The PDK used here is ASAP7 with modified .lib files: the timing, capacitance and power values were changed, while the .lef, .gds and wire RC files are unchanged. All results below are for the modified .lib, and differ from what the original PDK gives.

<file path="config.mk">
export PLATFORM = asap7
export DESIGN_NAME = warp_scheduler_flat
export DESIGN_NICKNAME = d
export VERILOG_FILES = /design/src/rtl/warp_scheduler_if.sv /design/src/rtl/warp_scheduler.sv /design/src/flat_wrapper.sv
export SDC_FILE = /design/constraint.sdc
export NUM_CORES = 1
export LEC_CHECK = 0
export ABC_AREA = 0
export BC_NLDM_LIB_FILES = /design/modified/asap7sc7p5t_AO_RVT_FF_nldm_211120.lib /design/modified/asap7sc7p5t_INVBUF_RVT_FF_nldm_220122.lib /design/modified/asap7sc7p5t_OA_RVT_FF_nldm_211120.lib /design/modified/asap7sc7p5t_SIMPLE_RVT_FF_nldm_211120.lib /design/modified/asap7sc7p5t_SEQ_RVT_FF_nldm_220123.lib
export BUFFER_PORTS_ARGS = -buffer_cell BUFx2_ASAP7_75t_R
export CAP_MARGIN = 0
export CORE_MARGIN = 3
export CORE_UTILIZATION = 59
export CORNER = BC
export CTS_CLUSTER_SIZE = 8
export DETAILED_ROUTE_END_ITERATION = 16
export GPL_TIMING_DRIVEN = 0
export PLACE_DENSITY_LB_ADDON = 0.05
export SLEW_MARGIN = 20
export SYNTH_ARGS = -nofsm -noshare
export SYNTH_HDL_FRONTEND = slang
export SYNTH_SLANG_ARGS = --single-unit
</file>
<file path="constraint.sdc">
# times in ps, capacitances in fF
create_clock -name clk -period 300 [get_ports clk]
set_input_delay 15 -clock clk [delete_from_list [all_inputs] [get_ports clk]]
set_output_delay 15 -clock clk [all_outputs]
set_load 0.5 [all_outputs]
</file>
<file path="src/rtl/warp_scheduler_if.sv">
// Shared types and the scheduler's datapath-facing bundle.
// master = scheduler side, slave = fetch/decode/LSU side.
package warp_scheduler_pkg;
   localparam int PC_W = 16;
   typedef logic [PC_W-1:0] instruction_memory_address_t;
   typedef enum logic [2:0] {
      WARP_IDLE,
      WARP_FETCH,
      WARP_DECODE,
      WARP_REQUEST,
      WARP_WAIT,
      WARP_EXECUTE,
      WARP_UPDATE,
      WARP_DONE
   } warp_state_t;
endpackage

interface warp_scheduler_if
   import warp_scheduler_pkg::*;
   #(parameter int NUM_WARPS = 4);
   localparam int WARP_ID_W =
      NUM_WARPS > 1 ? $clog2(NUM_WARPS) : 1;

   logic                        start;
   instruction_memory_address_t start_pc;
   logic [NUM_WARPS-1:0]        warp_valid_mask;
   logic                        fetch_ready;
   logic                        decoded_mem_rw;
   logic                        decoded_halt;
   logic                        lsu_done;
   instruction_memory_address_t next_pc;
   logic [NUM_WARPS-1:0]        warp_enable;
   warp_state_t                 warp_state;
   logic [WARP_ID_W-1:0]        current_warp;
   instruction_memory_address_t pc_out;
   logic                        fetch_req;
   logic                        lsu_req;
   logic                        kernel_done;

   modport master (
      input  start, start_pc, warp_valid_mask,
      input  fetch_ready, decoded_mem_rw,
      input  decoded_halt, lsu_done, next_pc,
      output warp_enable, warp_state,
      output current_warp, pc_out,
      output fetch_req, lsu_req, kernel_done
   );

   modport slave (
      output start, start_pc, warp_valid_mask,
      output fetch_ready, decoded_mem_rw,
      output decoded_halt, lsu_done, next_pc,
      input  warp_enable, warp_state,
      input  current_warp, pc_out,
      input  fetch_req, lsu_req, kernel_done
   );
endinterface

</file>
<file path="src/rtl/warp_scheduler.sv">
// Round-robin warp scheduler: one instruction in flight,
// per-warp PC and halt tracking, kernel_done on all halted.
module warp_scheduler
   import warp_scheduler_pkg::*;
   #(parameter int NUM_WARPS = 4,
     localparam int WARP_ID_W =
        NUM_WARPS > 1 ? $clog2(NUM_WARPS) : 1)
   (input logic clk,
    input logic reset,
    warp_scheduler_if.master bus);

   typedef enum logic [1:0] {
      SCHED_IDLE,
      SCHED_SELECT,
      SCHED_RUN,
      SCHED_DONE
   } sched_t;

   sched_t                      sched_q, sched_d;
   warp_state_t                 ws_q, ws_d;
   logic [WARP_ID_W-1:0]        cur_q, rr_q;
   logic [NUM_WARPS-1:0]        mask_q;
   instruction_memory_address_t pc_q [NUM_WARPS];

   logic                        found;
   logic [WARP_ID_W-1:0]        pick, cand;
   logic                        run;

   // First active warp strictly after the rr pointer.
   always_comb begin
      found = 1'b0;
      pick  = rr_q;
      cand  = rr_q;
      for (int i = 1; i <= NUM_WARPS; i++) begin
         cand = WARP_ID_W'((int'(rr_q) + i) % NUM_WARPS);
         if (!found && mask_q[cand]) begin
            found = 1'b1;
            pick  = cand;
         end
      end
   end

   always_ff @(posedge clk or negedge reset) begin
      if (!reset) begin
         sched_q <= SCHED_IDLE;
         ws_q    <= WARP_IDLE;
      end else begin
         sched_q <= sched_d;
         ws_q    <= ws_d;
      end
   end

   always_comb begin
      sched_d = sched_q;
      ws_d    = ws_q;
      unique case (sched_q)
         SCHED_IDLE:
            if (bus.start) sched_d = SCHED_SELECT;
         SCHED_SELECT:
            if (found) begin
               sched_d = SCHED_RUN;
               ws_d    = WARP_FETCH;
            end else begin
               sched_d = SCHED_DONE;
               ws_d    = WARP_DONE;
            end
         SCHED_RUN:
            unique case (ws_q)
               WARP_FETCH:
                  if (bus.fetch_ready) ws_d = WARP_DECODE;
               WARP_DECODE:
                  ws_d = WARP_REQUEST;
               WARP_REQUEST:
                  ws_d = bus.decoded_mem_rw ?
                         WARP_WAIT : WARP_EXECUTE;
               WARP_WAIT:
                  if (bus.lsu_done) ws_d = WARP_EXECUTE;
               WARP_EXECUTE:
                  ws_d = WARP_UPDATE;
               WARP_UPDATE: begin
                  sched_d = SCHED_SELECT;
                  ws_d    = bus.decoded_halt ?
                            WARP_DONE : WARP_IDLE;
               end
               default:
                  ws_d = WARP_IDLE;
            endcase
         SCHED_DONE:
            if (!bus.start) begin
               sched_d = SCHED_IDLE;
               ws_d    = WARP_IDLE;
            end
         default:
            sched_d = SCHED_IDLE;
      endcase
   end

   always_ff @(posedge clk or negedge reset) begin
      if (!reset) begin
         mask_q <= '0;
         cur_q  <= '0;
         rr_q   <= WARP_ID_W'(NUM_WARPS - 1);
         for (int i = 0; i < NUM_WARPS; i++)
            pc_q[i] <= '0;
      end else begin
         if (sched_q == SCHED_IDLE && bus.start) begin
            mask_q <= bus.warp_valid_mask;
            for (int i = 0; i < NUM_WARPS; i++)
               pc_q[i] <= bus.start_pc;
         end
         if (sched_q == SCHED_SELECT && found) begin
            cur_q <= pick;
            rr_q  <= pick;
         end
         if (sched_q == SCHED_RUN && ws_q == WARP_UPDATE) begin
            pc_q[cur_q] <= bus.next_pc;
            if (bus.decoded_halt) mask_q[cur_q] <= 1'b0;
         end
      end
   end

   // Outputs decode registered state only, so reset clears them at once.
   always_comb begin
      run              = (sched_q == SCHED_RUN);
      bus.warp_enable  = run ? (NUM_WARPS'(1) << cur_q) : '0;
      bus.warp_state   = ws_q;
      bus.current_warp = cur_q;
      bus.pc_out       = pc_q[cur_q];
      bus.fetch_req    = run && (ws_q == WARP_FETCH);
      bus.lsu_req      = run && (ws_q == WARP_WAIT);
      bus.kernel_done  = (sched_q == SCHED_DONE);
   end
endmodule

</file>
<file path="src/flat_wrapper.sv">
// flat-port wrapper written by rule: the top's interface ports become plain ports
module warp_scheduler_flat import warp_scheduler_pkg::*;
#(parameter int NUM_WARPS = 4,
     localparam int WARP_ID_W =
        NUM_WARPS > 1 ? $clog2(NUM_WARPS) : 1)
  (clk, reset, bus_start, bus_start_pc, bus_warp_valid_mask, bus_fetch_ready, bus_decoded_mem_rw, bus_decoded_halt, bus_lsu_done, bus_next_pc, bus_warp_enable, bus_warp_state, bus_current_warp, bus_pc_out, bus_fetch_req, bus_lsu_req, bus_kernel_done);
  warp_scheduler_if #(.NUM_WARPS(NUM_WARPS)) bus_i ();
  input logic clk;
  input logic reset;
  input wire logic [$bits(bus_i.start)-1:0] bus_start;
  input wire logic [$bits(bus_i.start_pc)-1:0] bus_start_pc;
  input wire logic [$bits(bus_i.warp_valid_mask)-1:0] bus_warp_valid_mask;
  input wire logic [$bits(bus_i.fetch_ready)-1:0] bus_fetch_ready;
  input wire logic [$bits(bus_i.decoded_mem_rw)-1:0] bus_decoded_mem_rw;
  input wire logic [$bits(bus_i.decoded_halt)-1:0] bus_decoded_halt;
  input wire logic [$bits(bus_i.lsu_done)-1:0] bus_lsu_done;
  input wire logic [$bits(bus_i.next_pc)-1:0] bus_next_pc;
  output wire logic [$bits(bus_i.warp_enable)-1:0] bus_warp_enable;
  output wire logic [$bits(bus_i.warp_state)-1:0] bus_warp_state;
  output wire logic [$bits(bus_i.current_warp)-1:0] bus_current_warp;
  output wire logic [$bits(bus_i.pc_out)-1:0] bus_pc_out;
  output wire logic [$bits(bus_i.fetch_req)-1:0] bus_fetch_req;
  output wire logic [$bits(bus_i.lsu_req)-1:0] bus_lsu_req;
  output wire logic [$bits(bus_i.kernel_done)-1:0] bus_kernel_done;
  assign bus_i.start = bus_start;
  assign bus_i.start_pc = bus_start_pc;
  assign bus_i.warp_valid_mask = bus_warp_valid_mask;
  assign bus_i.fetch_ready = bus_fetch_ready;
  assign bus_i.decoded_mem_rw = bus_decoded_mem_rw;
  assign bus_i.decoded_halt = bus_decoded_halt;
  assign bus_i.lsu_done = bus_lsu_done;
  assign bus_i.next_pc = bus_next_pc;
  assign bus_warp_enable = bus_i.warp_enable;
  assign bus_warp_state = bus_i.warp_state;
  assign bus_current_warp = bus_i.current_warp;
  assign bus_pc_out = bus_i.pc_out;
  assign bus_fetch_req = bus_i.fetch_req;
  assign bus_lsu_req = bus_i.lsu_req;
  assign bus_kernel_done = bus_i.kernel_done;
  warp_scheduler #(.NUM_WARPS(NUM_WARPS)) u_core (.clk(clk), .reset(reset), .bus(bus_i));
endmodule
</file>
<file path="asap7_excerpts/config.mk">
# From asap7/config.mk (excerpt)
# The design's config.mk overrides what is set with ?=.
export DONT_USE_CELLS          = *x1p*_ASAP7* *xp*_ASAP7*
export DONT_USE_CELLS          += SDF* ICG*
export MIN_ROUTING_LAYER       ?= M2
export MIN_CLK_ROUTING_LAYER   ?= M4
export MAX_ROUTING_LAYER       ?= M7
</file>
<file path="asap7_excerpts/tech.lef">
# From asap7/lef/asap7_tech_1x_201209.lef (excerpt)
LAYER M2
  TYPE ROUTING ;
  DIRECTION HORIZONTAL ;
  WIDTH 0.018 ;
  PITCH 0.045 0.036 ;
END M2
LAYER M3
  TYPE ROUTING ;
  DIRECTION VERTICAL ;
  PITCH 0.036 ;
  WIDTH 0.018 ;
END M3
LAYER M4
  TYPE ROUTING ;
  DIRECTION HORIZONTAL ;
  PITCH 0.048 ;
  WIDTH 0.024 ;
END M4
LAYER M5
  TYPE ROUTING ;
  DIRECTION VERTICAL ;
  PITCH 0.048 ;
  WIDTH 0.024 ;
END M5
LAYER M6
  TYPE ROUTING ;
  DIRECTION HORIZONTAL ;
  PITCH 0.064 ;
  WIDTH 0.032 ;
END M6
LAYER M7
  TYPE ROUTING ;
  DIRECTION VERTICAL ;
  PITCH 0.064 ;
  WIDTH 0.032 ;
  TYPE ROUTING ;
  DIRECTION VERTICAL ;
END M7
# From asap7/lef/asap7sc7p5t_28_R_1x_220121a.lef (excerpt)
SITE asap7sc7p5t
  CLASS CORE ;
  SIZE 0.054 BY 0.270 ;
END asap7sc7p5t
</file>
<file path="asap7_excerpts/setRC.tcl">
# From asap7/setRC.tcl (excerpt)
# Resistance in kohm and capacitance in fF, per um of wire. Final timing uses extracted values instead.
set_layer_rc -layer M2 -resistance 4.62311E-02 -capacitance 1.84542E-01
set_layer_rc -layer M3 -resistance 3.63251E-02 -capacitance 1.53955E-01
set_layer_rc -layer M4 -resistance 2.03083E-02 -capacitance 1.89434E-01
set_layer_rc -layer M5 -resistance 1.93005E-02 -capacitance 1.71593E-01
set_layer_rc -layer M6 -resistance 1.18619E-02 -capacitance 1.76146E-01
set_layer_rc -layer M7 -resistance 1.25311E-02 -capacitance 1.47030E-01
set_wire_rc -signal -resistance 3.23151E-02 -capacitance 1.73323E-01
set_wire_rc -clock -resistance 5.13971E-02 -capacitance 1.44549E-01
</file>
<file path="asap7_excerpts/modified/cells.lib">
/* modified .lib (not the original values) */
/* Excerpt of the modified library that the flow read. It holds, for a selection of cell families,
   the type with the most total area after synthesis of the first run. It also covers part of the
   worst setup path after layout of the first run. Delay tables are given for some arcs of that
   path, cut to the rows and columns near its slews and loads. Of an arc's conditions, only those
   that set its delay on the path are kept. Further tables are examples, with their first few index
   points only. All files have the units and conditions of the first. Other cells, attributes and
   tables are omitted. */
/* /design/modified/asap7sc7p5t_AO_RVT_FF_nldm_211120.lib (modified) */
library (asap7sc7p5t_AO_RVT_FF_nldm_211120) {
  delay_model : table_lookup;
  capacitive_load_unit (1,ff);
  leakage_power_unit : "1pW";
  time_unit : "1ps";
  voltage_unit : "1V";
  nom_voltage : 0.77;
  lu_table_template (delay_template_7x7_x1) {
    variable_1 : input_net_transition;
    variable_2 : total_output_net_capacitance;
  }
  power_lut_template (power_template_7x7_x1) {
    variable_1 : input_transition_time;
    variable_2 : total_output_net_capacitance;
  }
  cell (AO221x1_ASAP7_75t_R) {
    area : 0.1458;
    pin (Y) {
      direction : output;
      function : "(A1 * A2) + (B1 * B2) + (C)";
      timing () {
        related_pin : "C";
        timing_sense : positive_unate;
        timing_type : combinational;
        when : "(A1 * !A2 * B1 * !B2)";
        cell_fall (delay_template_7x7_x1) {
          index_1 ("5, 10");
          index_2 ("0.72, 1.44");
          values ( \
            "20.3491, 22.8379", \
            "21.44, 23.9378" \
          );
        }
      }
    }
    pin (A1) {
      direction : input;
      capacitance : 0.403786;
      rise_capacitance : 0.397998;
      fall_capacitance : 0.403786;
    }
    pin (A2) {
      direction : input;
      capacitance : 0.377463;
      rise_capacitance : 0.375273;
      fall_capacitance : 0.377463;
    }
    pin (B1) {
      direction : input;
      capacitance : 0.439235;
      rise_capacitance : 0.439224;
      fall_capacitance : 0.439235;
    }
    pin (B2) {
      direction : input;
      capacitance : 0.413941;
      rise_capacitance : 0.413941;
      fall_capacitance : 0.410033;
    }
    pin (C) {
      direction : input;
      capacitance : 0.411497;
      rise_capacitance : 0.40555;
      fall_capacitance : 0.411497;
    }
  }
  cell (AOI21x1_ASAP7_75t_R) {
    area : 0.11664;
    leakage_power () {
      value : 67.0579;
    }
    pin (Y) {
      direction : output;
      function : "(!A1 * !B) + (!A2 * !B)";
      internal_power () {
        related_pin : "B";
        when : "(!A1 * !A2)";
        rise_power (power_template_7x7_x1) {
          index_1 ("5, 10");
          index_2 ("0.36, 0.72");
          values ( \
            "0.269584, 0.273553", \
            "0.265047, 0.267249" \
          );
        }
      }
    }
    pin (A1) {
      direction : input;
      capacitance : 0.954638;
      rise_capacitance : 0.941926;
      fall_capacitance : 0.954638;
    }
    pin (A2) {
      direction : input;
      capacitance : 0.839123;
      rise_capacitance : 0.838407;
      fall_capacitance : 0.839123;
    }
    pin (B) {
      direction : input;
      capacitance : 0.956047;
      rise_capacitance : 0.956047;
      fall_capacitance : 0.95413;
    }
  }
}
/* /design/modified/asap7sc7p5t_INVBUF_RVT_FF_nldm_220122.lib (modified) */
library (asap7sc7p5t_INVBUF_RVT_FF_nldm_211120) {
  lu_table_template (delay_template_7x7_x1) {
    variable_1 : input_net_transition;
    variable_2 : total_output_net_capacitance;
  }
  cell (BUFx2_ASAP7_75t_R) {
    area : 0.0729;
    leakage_power () {
      value : 70.4527;
    }
    pin (Y) {
      direction : output;
      function : "A";
      timing () {
        related_pin : "A";
        timing_sense : positive_unate;
        timing_type : combinational;
        cell_fall (delay_template_7x7_x1) {
          index_1 ("5, 10, 20, 40");
          index_2 ("1.44, 2.88, 5.76, 11.52");
          values ( \
            "17.9494, 20.9114, 26.0241, 35.3264", \
            "20.1442, 23.1084, 28.1819, 37.4814", \
            "24.3325, 27.3084, 32.3855, 41.6284", \
            "30.7036, 33.8528, 39.1031, 48.4674" \
          );
        }
      }
    }
    pin (A) {
      direction : input;
      capacitance : 0.617435;
      rise_capacitance : 0.617435;
      fall_capacitance : 0.617075;
    }
  }
  cell (INVx1_ASAP7_75t_R) {
    area : 0.04374;
    leakage_power () {
      value : 34.8993;
    }
    pin (Y) {
      direction : output;
      function : "!A";
      timing () {
        related_pin : "A";
        timing_sense : negative_unate;
        timing_type : combinational;
        cell_rise (delay_template_7x7_x1) {
          index_1 ("5, 10");
          index_2 ("0.72, 1.44");
          values ( \
            "3.65512, 5.04493", \
            "4.69528, 6.22841" \
          );
        }
      }
    }
    pin (A) {
      direction : input;
      capacitance : 0.635856;
      rise_capacitance : 0.635821;
      fall_capacitance : 0.635856;
    }
  }
}
/* /design/modified/asap7sc7p5t_OA_RVT_FF_nldm_211120.lib (modified) */
library (asap7sc7p5t_OA_RVT_FF_nldm_211120) {
  lu_table_template (delay_template_7x7_x1) {
    variable_1 : input_net_transition;
    variable_2 : total_output_net_capacitance;
  }
  power_lut_template (power_template_7x7_x1) {
    variable_1 : input_transition_time;
    variable_2 : total_output_net_capacitance;
  }
  cell (OA211x2_ASAP7_75t_R) {
    area : 0.11664;
    leakage_power () {
      value : 91.1921;
    }
    pin (Y) {
      direction : output;
      function : "(A1 * B * C) + (A2 * B * C)";
      timing () {
        related_pin : "A1";
        timing_sense : positive_unate;
        timing_type : combinational;
        cell_rise (delay_template_7x7_x1) {
          index_1 ("5, 10, 20");
          index_2 ("1.44, 2.88");
          values ( \
            "15.1, 17.3499", \
            "16.2074, 18.3826", \
            "18.3394, 20.5675" \
          );
        }
      }
      internal_power () {
        related_pin : "C";
        when : "(!A1 * A2 * B)";
        rise_power (power_template_7x7_x1) {
          index_1 ("5, 10");
          index_2 ("1.44, 2.88, 5.76");
          values ( \
            "0.210428, 0.215929, 0.224396", \
            "0.208476, 0.213791, 0.222331" \
          );
        }
      }
    }
    pin (A1) {
      direction : input;
      capacitance : 0.438344;
      rise_capacitance : 0.434678;
      fall_capacitance : 0.438344;
    }
    pin (A2) {
      direction : input;
      capacitance : 0.462039;
      rise_capacitance : 0.461754;
      fall_capacitance : 0.462039;
    }
    pin (B) {
      direction : input;
      capacitance : 0.353984;
      rise_capacitance : 0.353984;
      fall_capacitance : 0.348536;
    }
    pin (C) {
      direction : input;
      capacitance : 0.362281;
      rise_capacitance : 0.362281;
      fall_capacitance : 0.355705;
    }
  }
}
/* /design/modified/asap7sc7p5t_SIMPLE_RVT_FF_nldm_211120.lib (modified) */
library (asap7sc7p5t_SIMPLE_RVT_FF_nldm_250407) {
  lu_table_template (delay_template_7x7) {
    variable_1 : input_net_transition;
    variable_2 : total_output_net_capacitance;
  }
  cell (AND2x2_ASAP7_75t_R) {
    area : 0.08748;
    pin (Y) {
      direction : output;
      function : "(A * B)";
      timing () {
        related_pin : "A";
        timing_sense : positive_unate;
        timing_type : combinational;
        cell_fall (delay_template_7x7) {
          index_1 ("10, 20, 40, 80");
          index_2 ("1.44, 2.88");
          values ( \
            "20.2825, 23.0577", \
            "24.3733, 27.1499", \
            "30.8504, 33.7495", \
            "40.0242, 43.1653" \
          );
        }
      }
    }
    pin (A) {
      direction : input;
      capacitance : 0.537251;
      rise_capacitance : 0.537251;
      fall_capacitance : 0.526524;
    }
    pin (B) {
      direction : input;
      capacitance : 0.54816;
      rise_capacitance : 0.547332;
      fall_capacitance : 0.54816;
    }
  }
  cell (AND4x1_ASAP7_75t_R) {
    area : 0.10206;
    cell_leakage_power : 62.066;
    leakage_power () {
      value : 62.066;
    }
    pin (Y) {
      direction : output;
      function : "(A * B * C * D)";
    }
    pin (A) {
      direction : input;
      capacitance : 0.62471;
      rise_capacitance : 0.623569;
      fall_capacitance : 0.62471;
    }
    pin (B) {
      direction : input;
      capacitance : 0.583166;
      rise_capacitance : 0.583166;
      fall_capacitance : 0.57315;
    }
    pin (C) {
      direction : input;
      capacitance : 0.581505;
      rise_capacitance : 0.581505;
      fall_capacitance : 0.5706;
    }
    pin (D) {
      direction : input;
      capacitance : 0.598553;
      rise_capacitance : 0.598553;
      fall_capacitance : 0.586956;
    }
  }
  cell (NAND2x1_ASAP7_75t_R) {
    area : 0.08748;
    cell_leakage_power : 71.5623;
    leakage_power () {
      value : 71.5623;
    }
    pin (Y) {
      direction : output;
      function : "(!A) + (!B)";
      timing () {
        related_pin : "B";
        timing_sense : negative_unate;
        timing_type : combinational;
        cell_rise (delay_template_7x7) {
          index_1 ("5, 10, 20, 40");
          index_2 ("2.88, 5.76, 11.52, 23.04");
          values ( \
            "11.6633, 18.9645, 33.383, 62.0959", \
            "13.1957, 20.548, 35.0126, 63.7719", \
            "16.4016, 23.7675, 38.2845, 67.0755", \
            "21.659, 30.2922, 44.8903, 73.7311" \
          );
        }
      }
    }
    pin (A) {
      direction : input;
      capacitance : 1.0574;
      rise_capacitance : 1.0574;
      fall_capacitance : 1.0244;
    }
    pin (B) {
      direction : input;
      capacitance : 1.05894;
      rise_capacitance : 1.05736;
      fall_capacitance : 1.05894;
    }
  }
  cell (NOR2x1_ASAP7_75t_R) {
    area : 0.08748;
    cell_leakage_power : 70.1855;
    leakage_power () {
      value : 70.1855;
    }
    pin (Y) {
      direction : output;
      function : "(!A * !B)";
      timing () {
        related_pin : "B";
        timing_sense : negative_unate;
        timing_type : combinational;
        cell_fall (delay_template_7x7) {
          index_1 ("20, 40, 80, 160");
          index_2 ("0.72, 1.44, 2.88");
          values ( \
            "6.51961, 8.45561, 11.5516", \
            "8.22599, 10.7425, 14.8055", \
            "10.4834, 13.7943, 19.1354", \
            "13.5052, 17.8703, 24.8485" \
          );
        }
      }
    }
    pin (A) {
      direction : input;
      capacitance : 1.02407;
      rise_capacitance : 0.989585;
      fall_capacitance : 1.02407;
    }
    pin (B) {
      direction : input;
      capacitance : 1.03794;
      rise_capacitance : 1.03794;
      fall_capacitance : 1.0361;
    }
  }
  cell (OR2x2_ASAP7_75t_R) {
    area : 0.08748;
    cell_leakage_power : 93.9831;
    leakage_power () {
      value : 93.9831;
    }
    pin (Y) {
      direction : output;
      function : "(A) + (B)";
      timing () {
        related_pin : "A";
        timing_sense : positive_unate;
        timing_type : combinational;
        cell_rise (delay_template_7x7) {
          index_1 ("5, 10, 20");
          index_2 ("1.44, 2.88");
          values ( \
            "10.9984, 12.812", \
            "12.2002, 14.0091", \
            "14.4651, 16.274" \
          );
        }
      }
    }
    pin (A) {
      direction : input;
      capacitance : 0.648754;
      rise_capacitance : 0.634507;
      fall_capacitance : 0.648754;
    }
    pin (B) {
      direction : input;
      capacitance : 0.646407;
      rise_capacitance : 0.646407;
      fall_capacitance : 0.645762;
    }
  }
  cell (TIEHIx1_ASAP7_75t_R) {
    area : 0.04374;
    cell_leakage_power : 1.107;
    leakage_power () {
      value : 1.107;
    }
    pin (H) {
      direction : output;
      function : "1";
    }
  }
}
/* /design/modified/asap7sc7p5t_SEQ_RVT_FF_nldm_220123.lib (modified) */
library (asap7sc7p5t_SEQ_RVT_FF_nldm_220123) {
  lu_table_template (delay_template_7x7) {
    variable_1 : input_net_transition;
    variable_2 : total_output_net_capacitance;
  }
  power_lut_template (passive_power_template_7x1) {
    variable_1 : input_transition_time;
  }
  cell (DFFASRHQNx1_ASAP7_75t_R) {
    area : 0.37908;
    leakage_power () {
      value : 152.537;
    }
    pin (QN) {
      direction : output;
      function : "IQN";
      timing () {
        related_pin : "CLK";
        timing_sense : non_unate;
        timing_type : rising_edge;
        cell_fall (delay_template_7x7) {
          index_1 ("20, 40");
          index_2 ("2.88, 5.76");
          values ( \
            "59.7859, 71.0541", \
            "64.6269, 75.9042" \
          );
        }
      }
    }
    pin (CLK) {
      direction : input;
      capacitance : 0.588688;
      rise_capacitance : 0.588688;
      fall_capacitance : 0.588461;
      internal_power () {
        when : "(!D * !RESETN * !SETN * !QN)";
        rise_power (passive_power_template_7x1) {
          index_1 ("5, 10, 20");
          values ( \
            "0.291015, 0.286804, 0.282726" \
          );
        }
      }
    }
    pin (D) {
      direction : input;
      capacitance : 0.729412;
      rise_capacitance : 0.729412;
      fall_capacitance : 0.725998;
    }
    pin (RESETN) {
      direction : input;
      capacitance : 0.939404;
      rise_capacitance : 0.939404;
      fall_capacitance : 0.936355;
    }
    pin (SETN) {
      direction : input;
      capacitance : 1.36242;
      rise_capacitance : 1.35967;
      fall_capacitance : 1.36242;
    }
    ff (IQN,IQNN) {
      clear : "!SETN";
      clocked_on : "CLK";
      next_state : "!D";
      preset : "!RESETN";
    }
  }
}
</file>
Results with the modified .lib:
---- Yosys cells after proc, flatten, opt, wreduce, memory -nomap -nowiden ----
Cells that the tools add are included.
storage, ports and cells
  register bits ........................... 77
  bits of input ports ..................... 43
  output and inout bits ................... 28
  logic and storage cells ................. 99
cells by class
  add/sub/neg operators ................... 4
  magnitude comparators ................... 8
  equal/unequal tests ..................... 14
  shift operators ......................... 1
  mux-type cells .......................... 43
  bitwise logic cells ..................... 3
  reductions and logical operators ........ 17
operator list
  cell                                                count
  2-to-1 mux 64 bit                                   2
  bitwise mux 64 bit                                  1
  2-to-1 mux 16 bit                                   3
  binary-select mux 16 bit (select 2 bit)             1
  demux 16 bit (select 2 bit)                         1
  one-hot mux 3 bit (6 select lines)                  1
  2-to-1 mux 4 bit                                    4
  < comparator 2 x 3 -> 1 bit, second input constant  5
  2-to-1 mux 3 bit                                    5
  2-to-1 mux 2 bit                                    7
  2-to-1 mux 1 bit                                    11
  logical AND 1 bit                                   10
  == test 3 bit, second input constant                3
  one-hot mux 3 bit (3 select lines)                  1
  binary-select mux 1 bit (select 2 bit)              4
  one-hot mux 2 bit (4 select lines)                  1
  == test 3 x 2 -> 1 bit, second input constant       2
  != test 2 bit, second input constant                3
  != test 3 bit, second input constant                2
  adder 2 x 1 -> 2 bit, second input constant         2
  adder 2 bit, second input constant                  2
  AND 4 bit                                           1
  == test 2 bit, second input constant                2
  NOT 4 bit                                           1
  13 further kinds                                    15

---- Depth between registers and ports, before layout ----
Gate-level depths: netlist of the first run.
  depth in word-level cells ............... 15
  gate-level depth with buffers ........... 9

---- Worst setup path before layout of the first run ----
No wires, ideal clock.
  path type ............................... register to register
  start ................................... register u_core.sched_q[1]
  end ..................................... register u_core.pc_q[38] in the netlist's numbering
  library setup time ...................... 17.6 ps
  data arrival time ....................... 202.8 ps
  data required time ...................... 282.4 ps
  setup slack ............................. 79.6 ps
  cell stages (with the launch flop) ...... 10
  cells stage by stage .................... DFFASRHQNx1 BUFx6f INVx3 BUFx6f AND4x1 BUFx6f NAND2x2 BUFx6f OA211x2 AOI21x1
between the ends
  longest elaborated chain between the ends .. 5
  elaborated cells on any way between the ends .. 7
ends and longest elaborated chain
  item                            line                   RTL
  start: declaration              warp_scheduler.sv:19   sched_t sched_q, sched_d;
  start signal: assignment        warp_scheduler.sv:48   sched_q <= sched_d;
  logical NOT 2 bit               warp_scheduler.sv:106  if (sched_q == SCHED_IDLE && bus.start) begin
  logical AND 1 bit               warp_scheduler.sv:106
  2-to-1 mux 64 bit               warp_scheduler.sv:106
  bitwise mux 64 bit              warp_scheduler.sv:116  pc_q[cur_q] <= bus.next_pc;
  2-to-1 mux 64 bit *             warp_scheduler.sv:115  if (sched_q == SCHED_RUN && ws_q == WARP_UPDATE) begin
  end signal: indexed assignment  warp_scheduler.sv:109  pc_q[i] <= bus.start_pc;
  end signal: indexed assignment  warp_scheduler.sv:116
  end: declaration                warp_scheduler.sv:23   instruction_memory_address_t pc_q [NUM_WARPS];
Mark *: on every way between the ends. The rest lies on a longest branch, timed or not.
A chain may end at the register's enable or synchronous reset.

---- Worst setup path after layout of the first run ----
  start ................................... register u_core.sched_q[0]
  end ..................................... register u_core.mask_q[1]
between the ends
  longest elaborated chain between the ends .. 6
  elaborated cells on any way between the ends .. 8
ends and longest elaborated chain
  item                    line                   RTL
  logical NOT 2 bit       warp_scheduler.sv:106
  logical AND 1 bit       warp_scheduler.sv:106
  2-to-1 mux 4 bit        warp_scheduler.sv:106
  AND 4 bit (no line)     -
  2-to-1 mux 4 bit        warp_scheduler.sv:117  if (bus.decoded_halt) mask_q[cur_q] <= 1'b0;
  2-to-1 mux 4 bit *      warp_scheduler.sv:115
  end signal: assignment  warp_scheduler.sv:107  mask_q <= bus.warp_valid_mask;
  end: declaration        warp_scheduler.sv:22   logic [NUM_WARPS-1:0] mask_q;
Marked as above.

---- The excerpt's cells in the synthesized netlist of the first run ----
cells by type
  cell type                      count  area of all instances (sq um)
  DFFASRHQNx1                    77     29.189
  OA211x2                        85     9.914
  AOI21x1                        61     7.115
  NAND2x1                        39     3.412
  INVx1                          48     2.100
  BUFx2                          23     1.677
  OR2x2                          19     1.662
  AND4x1                         7      0.714
  AND2x2                         7      0.612
  NOR2x1                         7      0.612
  AO221x1                        3      0.437
  TIEHIx1                        1      0.044
  types not in the excerpt (20)  99     10.396
  all cells                      476    67.884

---- Slew, load and delay along the final worst setup path of the first run ----
Extracted parasitics: loads include the wires, and delays are computed at the effective capacitance, not at the whole load.
start of the path
  path type ............................... register to register
  launch clock arrival .................... 66.9 ps
arc by arc
  cell type    arc        transitions   wire delay to the input (ps)  slew at the input (ps)  fanout  load capacitance (fF)  arc delay (ps)  output arrival (ps)
  DFFASRHQNx1  CLK to QN  rise to fall  0.0                           27.3                    5       3.91                   65.4            132.2
  BUFx2        A to Y     fall to fall  0.5                           38.8                    10      7.23                   40.6            173.2
  AND2x2       A to Y     fall to fall  1.2                           30.7                    2       1.89                   28.7            203.1
  NAND2x1      B to Y     fall to rise  0.2                           11.2                    6       6.33                   21.8            225.1
  BUFx2        A to Y     rise to rise  1.2                           42.9                    10      9.10                   42.0            268.3
  NOR2x1       B to Y     rise to fall  2.6                           43.9                    1       0.63                   8.1             279.0
  BUFx2        A to Y     fall to fall  0.0                           9.2                     1       0.58                   18.0            297.0
  AO221x1      C to Y     fall to fall  0.1                           6.5                     1       0.80                   20.9            318.0
  BUFx2        A to Y     fall to fall  0.1                           9.5                     1       0.65                   18.3            336.4
  INVx1        A to Y     fall to rise  0.0                           6.7                     1       0.82                   4.2             340.6
end of the path
  data arrival time ....................... 340.7 ps
  data required time ...................... 352.1 ps
  setup slack ............................. 11.4 ps

Results with the modified .lib:
==> results.md, run 1 <==
- Slowest stage cell, crit path: DFFASRHQNx1
- DRC errors left: 0
- Cells along the critical path: BUFx2, AND2x2, NAND2x1, BUFx2, NOR2x1, BUFx2, AO221x1, BUFx2, INVx1
- Number of synthesized register bits: 77
- Netlist cell types: 32
- Crit path capture type: register
- Combinational Power Share: 58.1%
- Power, Total: 0.002308 W
- Vias per cell: 7.338
- Initial Utilization: 61.88%
- Sequential Power Share: 31.3%
- CP required: 352 ps
- First-pass GRT wire length: 3021 µm
- Layout Area Growth over Synthesis: 32.22%
- Hold Crit Depth: 5
- Syn Inst Count: 476
- Pin count of the biggest net entering global routing: 32
- Max Root-Sink Buffers: 2
- Reg2reg path depth: 9
- Start point of the worst hold path: bus_decoded_mem_rw
- Drt first pass iters: 4
- Rows: 38
- Crit path DAT: 341 ps
- Final ANT Viol Nets: 0
- Worst reg2reg path startpoint: u_core.sched_q[0]
- Hold Violations, Final: 0
- Die area: 279.8 µm²
- Slew Viols, Final: 0
- Max-slew headroom: 67.08%
- Pwr dens: 25710 nW/µm²
- ANT cells: 0
- Clock skew: 4.838 ps
- Final period util: 96.20%
- Status: completed
- Post-cts repair resize count: 0
- Final setup fails: 0
- Final Wtd Congestion: 0.5786
- Grt total ovfl: 0
- CTS tree: done
- CP peak stage delay: 65 ps
- CTS clk-pin slew, worst paths: 27 ps
- Root Buffer: BUFx4
- Setup bufs post-CTS: 0
- Crit Path Category: register to register
- Commonest non-fill, non-tap cell in the layout: BUFx2
- CTS Hold Bufs: 123
- I/O pin total: 71
- Number of max-cap violations: 0
- CP top delay family: buffers and inverters
- H-tree depth: 3
- Die Wd: 16.73 µm
- FMAX: 3.465 GHz
- Worst Tran Pin Value: 105.3 ps
- RSZ-0062 raised after global routing: no
- WL per Instance: 2.336 µm
- CP most frequent cell: BUFx2
- Ratio of cells with drive above 1 in the final layout: 49.02%
- Sequential area share after synthesis: 43.00%
- Maximum vdd drop: 0.01117 V
- Share of total power in the clock network: 10.6%
- Total negative setup slack: 0 ps
- Via count: 6157
- Top cells by area, synth: DFFASRHQNx1 43%, OA211x2 15%, AOI21x1 10%, NAND2x1 5.0%, AO21x1 4.1%
- Nets@finish: 801
- Fin crit period: 288.6 ps
- Levels on crit path: 9
- Initial DRC Count: 239
- I/O Buffers: 70
- GR Util All Layers: 8.344%
- Static leakage: 36.74 nW
- Synthesized area per cell: 0.1426 µm²
- Startpoint types: register
- Worst skew pair latency: 68 ps
- Internal power: 0.001372 W
- Syn Std Cell Area: 67.88 µm²
- Yosys top cell by area: DFFASRHQNx1
- Synth top area share: 43.00%
- WP buf/inv: 5
- Class of the worst hold path: input pin to register
- Commonest cells after routing, fill and taps aside: 216 x BUFx2, 85 x OA211x2, 77 x DFFASRHQNx1, 77 x TIEHIx1, 61 x AOI21x1
- CTS Sinks: 77
- Yosys warnings: 1
- CP Launch Point: u_core.sched_q[0]
- Number of global-route vias before repair: 5705
- Worst-path fanout max: 10
- Die Y: 16.73 µm
- HPWL Detailed: 1341 µm
- TritonCTS Buffers: 9
- Sw frac: 40.56%
- WL final: 1960 µm
- Core area: 109.7 µm²
- P_sw: 0.0009361 W
==> final cells by class <==
| class | count | area (µm²) |
|---|---|---|
| clock inverter | 3 | 0.2624 |
| timing repair buffer | 195 | 14.73 |
| tie | 77 | 3.368 |
| buffer | 36 | 3.368 |
| tap | 76 | 2.216 |
| fill | 531 | 19.95 |
| sequential | 77 | 29.19 |
| clock buffer | 13 | 1.341 |
| inverter | 53 | 2.406 |
| multi-input combinational | 309 | 32.88 |
==> power groups by stage <==
stage / sequential [W] / combinational [W] / clock (W)
floorplan: 0.000709 / 0.000973 / 0
global placement: 0.000726 / 0.00121 / 0
detailed placement: 0.000730 / 0.00123 / 0
CTS: 0.000719 / 0.00133 / 0.000242
global route: 0.000732 / 0.00141 / 0.000254
finish: 0.000723 / 0.00134 / 0.000245
==> synth_stat cells <==
| cell | number |
|---|---|
| BUFx6f | 7 |
| OR2x2 | 19 |
| AND2x2 | 7 |
| NAND2x2 | 3 |
| OA211x2 | 85 |
| OR4x1 | 1 |
| BUFx2 | 23 |
| TIEHIx1 | 1 |
| BUFx10 | 1 |
| AOI211x1 | 1 |
| AOI221x1 | 1 |
| INVx2 | 4 |
| OA21x2 | 6 |
| AND2x4 | 2 |
| OAI21x1 | 17 |
| INVx1 | 48 |
| AO221x1 | 3 |
| AND4x1 | 7 |
| AO22x1 | 1 |
| AND5x1 | 2 |
| DFFASRHQNx1 | 77 |
| AO21x1 | 32 |
| BUFx3 | 4 |
| BUFx4f | 1 |
| NAND2x1 | 39 |
| AO32x1 | 2 |
| AOI22x1 | 1 |
| AND3x1 | 5 |
| NOR2x1 | 7 |
| OR3x1 | 7 |
| AOI21x1 | 61 |
| INVx3 | 1 |
==> layer usage <==
layer / vias to the layer above / routed length (µm) / GRT usage (%)
M7: - / 0 / 0
M4: 101 / 286 / 2.673
M6: 0 / 0 / 0
M1: 2172 / - / -
M2: 3286 / 539 / 16.19
M5: 2 / 118 / 3.557
M3: 596 / 1016 / 17.96
==> per-stage QoR <==
stage          hold slack, ps  instances  util (%)  instance area, µm²  setup slack [ps]
3_3_place_gp            31.16        698     71.58               78.53             62.52
6_report                3.269        839     81.82               89.75             11.41
4_1_cts                 1.553        839     81.82               89.75             19.36
5_1_grt                 1.191        839     81.82               89.75             5.659
3_5_place_dp            26.53        700     72.18               79.18             61.43
2_1_floorplan          -15.18        552         -               71.21             79.64
==> cells by family (layout without fill, tap and decap cells) <==
family                 after synthesis  count (layout)  share of synthesized area, %
AOI/OAI and AO/OA                  210             210                         34.99
and+or+nand+nor                     99              99                         13.45
buffers and inverters               89             300                         8.505
DFF                                 77              77                         43.00
other                                1              77                       0.06443
==> final timing paths <==
kind                                            end  slack [ps]
min                        u_core.bus.warp_state[0]           3
max                                u_core.mask_q[1]          11
max in group asynchronous            u_core.rr_q[0]         213
min reg2reg                          u_core.rr_q[1]          53
min in group asynchronous           u_core.pc_q[16]           8
max reg2reg                        u_core.mask_q[1]          11
==> tightest hold or removal path, stage by stage <==
cell and delay (ps):
BUFx2 14, AOI22x1 7, OA211x2 19, OR3x1 15, AND2x2 18
==> state kept, by name (all words and copies together) (netlist names) <==
register and flops:
u_core.bus.current_warp 2, u_core.bus.warp_state 3, u_core.mask_q 4, u_core.pc_q 64, u_core.rr_q 2, u_core.sched_q 2
Note: power is estimated with default switching activity, not from simulation.
==> run 2: changes to the inputs <==
--- a/config.mk
+++ b/config.mk
@@ -9,13 +9,16 @@
 export BC_NLDM_LIB_FILES = /design/modified/asap7sc7p5t_AO_RVT_FF_nldm_211120.lib /design/modified/asap7sc7p5t_INVBUF_RVT_FF_nldm_220122.lib /design/modified/asap7sc7p5t_OA_RVT_FF_nldm_211120.lib /design/modified/asap7sc7p5t_SIMPLE_RVT_FF_nldm_211120.lib /design/modified/asap7sc7p5t_SEQ_RVT_FF_nldm_220123.lib
 export BUFFER_PORTS_ARGS = -buffer_cell BUFx2_ASAP7_75t_R
 export CAP_MARGIN = 0
-export CORE_MARGIN = 3
-export CORE_UTILIZATION = 59
+export CELL_PAD_IN_SITES_DETAIL_PLACEMENT = 0
+export CELL_PAD_IN_SITES_GLOBAL_PLACEMENT = 1
+export CORE_MARGIN = 0.75
+export CORE_UTILIZATION = 47
 export CORNER = BC
 export CTS_CLUSTER_SIZE = 8
 export DETAILED_ROUTE_END_ITERATION = 16
 export GPL_TIMING_DRIVEN = 0
 export PLACE_DENSITY_LB_ADDON = 0.05
+export SETUP_SLACK_MARGIN = 20.0
 export SLEW_MARGIN = 20
 export SYNTH_ARGS = -nofsm -noshare
 export SYNTH_HDL_FRONTEND = slang
Results with the modified .lib:
==> results.md, run 2 (synthesized netlist as in run 1, its figures left out) <==
- Status: completed
- Worst-path fanout max: 10
- TritonCTS Buffers: 9
- Initial Utilization: 47.67%
- GR Util All Layers: 12.88%
- I/O Buffers: 70
- Final Wtd Congestion: 0.5743
- Number of global-route vias before repair: 5556
- Max-slew headroom: 69.75%
- CTS clk-pin slew, worst paths: 27 ps
- Ratio of cells with drive above 1 in the final layout: 48.88%
- Die Wd: 13.52 µm
- Startpoint types: register
- Drt first pass iters: 4
- Pin count of the biggest net entering global routing: 31
- ANT cells: 0
- Total negative setup slack: 0 ps
- Crit path capture type: output port
- Sequential Power Share: 31.6%
- CP required: 285 ps
- Die Y: 13.52 µm
- Nets@finish: 799
- CTS Sinks: 77
- Final setup fails: 0
- HPWL Detailed: 1218 µm
- Worst skew pair latency: 68 ps
- Initial DRC Count: 123
- Flop2flop setup slack: 29 ps
- WL M2: 638 µm
- Core area: 142.4 µm²
- Hold Violations, Final: 0
- Sw frac: 40.35%
- FMAX: 3.675 GHz
- Fin crit period: 272.1 ps
- Crit Path Category: register to output port
- Internal power: 0.001364 W
- Clock skew: 4.443 ps
- Share of total power in the clock network: 10.6%
- WL M4: 186 µm
- Root Buffer: BUFx4
- First-pass GRT wire length: 2862 µm
- Die area: 182.7 µm²
- Rows: 44
- GR Util M3: 27.64%
- Number of max-cap violations: 0
- Maximum vdd drop: 0.006753 V
- Crit path DAT: 257 ps
- Static leakage: 36.72 nW
- Largest register FFs: 64
- Commonest cells after routing, fill and taps aside: 212 x BUFx2, 85 x OA211x2, 77 x DFFASRHQNx1, 77 x TIEHIx1, 61 x AOI21x1
- DRC errors left: 0
- Final ANT Viol Nets: 0
- Pwr dens: 25420 nW/µm²
- H-tree depth: 3
- Most used routing layer: M2
- Commonest non-fill, non-tap cell in the layout: BUFx2
- Class of the worst hold path: input pin to register
- Fill cells: 823
- Setup bufs post-CTS: 0
- Layout Area Growth over Synthesis: 32.54%
- WL final: 1856 µm
- M2 Usage GRT: 28.86%
- P_sw: 0.0009227 W
- Grt total ovfl: 0
- M3 WL: 981 µm
- CTS tree: done
- Via count: 5965
- Max Root-Sink Buffers: 2
- Slew Viols, Final: 0
- Combinational Power Share: 57.8%
- M4 usage: 2.571%
- Vias per cell: 7.026
- Power, Total: 0.002287 W
- Worst Tran Pin Value: 96.79 ps
- Biggest register: u_core.pc_q
- WL per Instance: 2.186 µm
- RSZ-0062 raised after global routing: no
- I/O pin total: 71
- Final period util: 90.71%
[run 2: area by class of cell]
class | instances | area (µm²) | area share (%)
clock buffer | 13 | 1.298 | 1.442
inverter | 53 | 2.406 | 2.674
tap | 88 | 2.566 | 2.852
sequential | 77 | 29.19 | 32.44
tie | 77 | 3.368 | 3.743
timing repair buffer | 193 | 14.58 | 16.20
multi-input combinational | 309 | 32.88 | 36.54
clock inverter | 3 | 0.2770 | 0.3079
buffer | 36 | 3.412 | 3.792
[run 2: power groups by stage]
| stage | logic (W) | clock network (W) | registers [W] |
|---|---|---|---|
| floorplan | 0.000973 | 0 | 0.000709 |
| global placement | 0.00121 | 0 | 0.000728 |
| detailed placement | 0.00122 | 0 | 0.000730 |
| CTS | 0.00132 | 0.000245 | 0.000719 |
| global route | 0.00139 | 0.000257 | 0.000733 |
| finish | 0.00132 | 0.000242 | 0.000722 |
[run 2: path summary, 6_finish.rpt]
path | start | end | depth (start not counted)
hold reg to reg | u_core.rr_q[1] | u_core.rr_q[1] | 1
setup / recovery | u_core.bus.current_warp[1] | bus_pc_out[7] | 6
min in group asynchronous | reset | u_core.pc_q[32] | 5
max in group asynchronous | reset | u_core.rr_q[0] | 5
hold / removal | bus_fetch_ready | u_core.bus.warp_state[1] | 5
setup reg to reg | u_core.sched_q[0] | u_core.mask_q[3] | 8
[run 2: metrics by stage]
step,util [%],cells,area [µm²],hold WS (ps),worst slack (ps)
floorplan,-,552,71.21,-15.18,79.64
global route,63.18,849,89.97,2.062,20.95
CTS,63.16,849,89.94,0.8358,21.73
finish,63.18,849,89.97,2.740,27.88
detailed placement,55.85,712,79.53,27.30,56.01
global placement,55.38,710,78.88,31.18,58.40
[run 2: critical path, stage by stage, from the launching register on]
cell and delay (ps):
DFFASRHQNx1 50, BUFx2 32, BUFx3 40, NAND2x1 7
OA211x2 20, AO21x1 17, BUFx2 18
[run 2: repair_timing]
| item | 4_1_cts | 5_1_grt |
|---|---|---|
| gates resized for setup | 1 | 2 |
| hold buffers | 121 | 0 |
| setup endpoints to repair | 3 | 14 |
| endpoints found under the hold margin | 93 | 0 |
| gates cloned | 0 | 0 |
[run 2: per-layer routing]
metal / share of wire [%] / vias to the layer above
M6: 0 / 0
M7: 0 / -
M3: 53 / 403
M5: 2.6 / 0
M2: 34 / 3328
M4: 10 / 66
M1: - / 2168
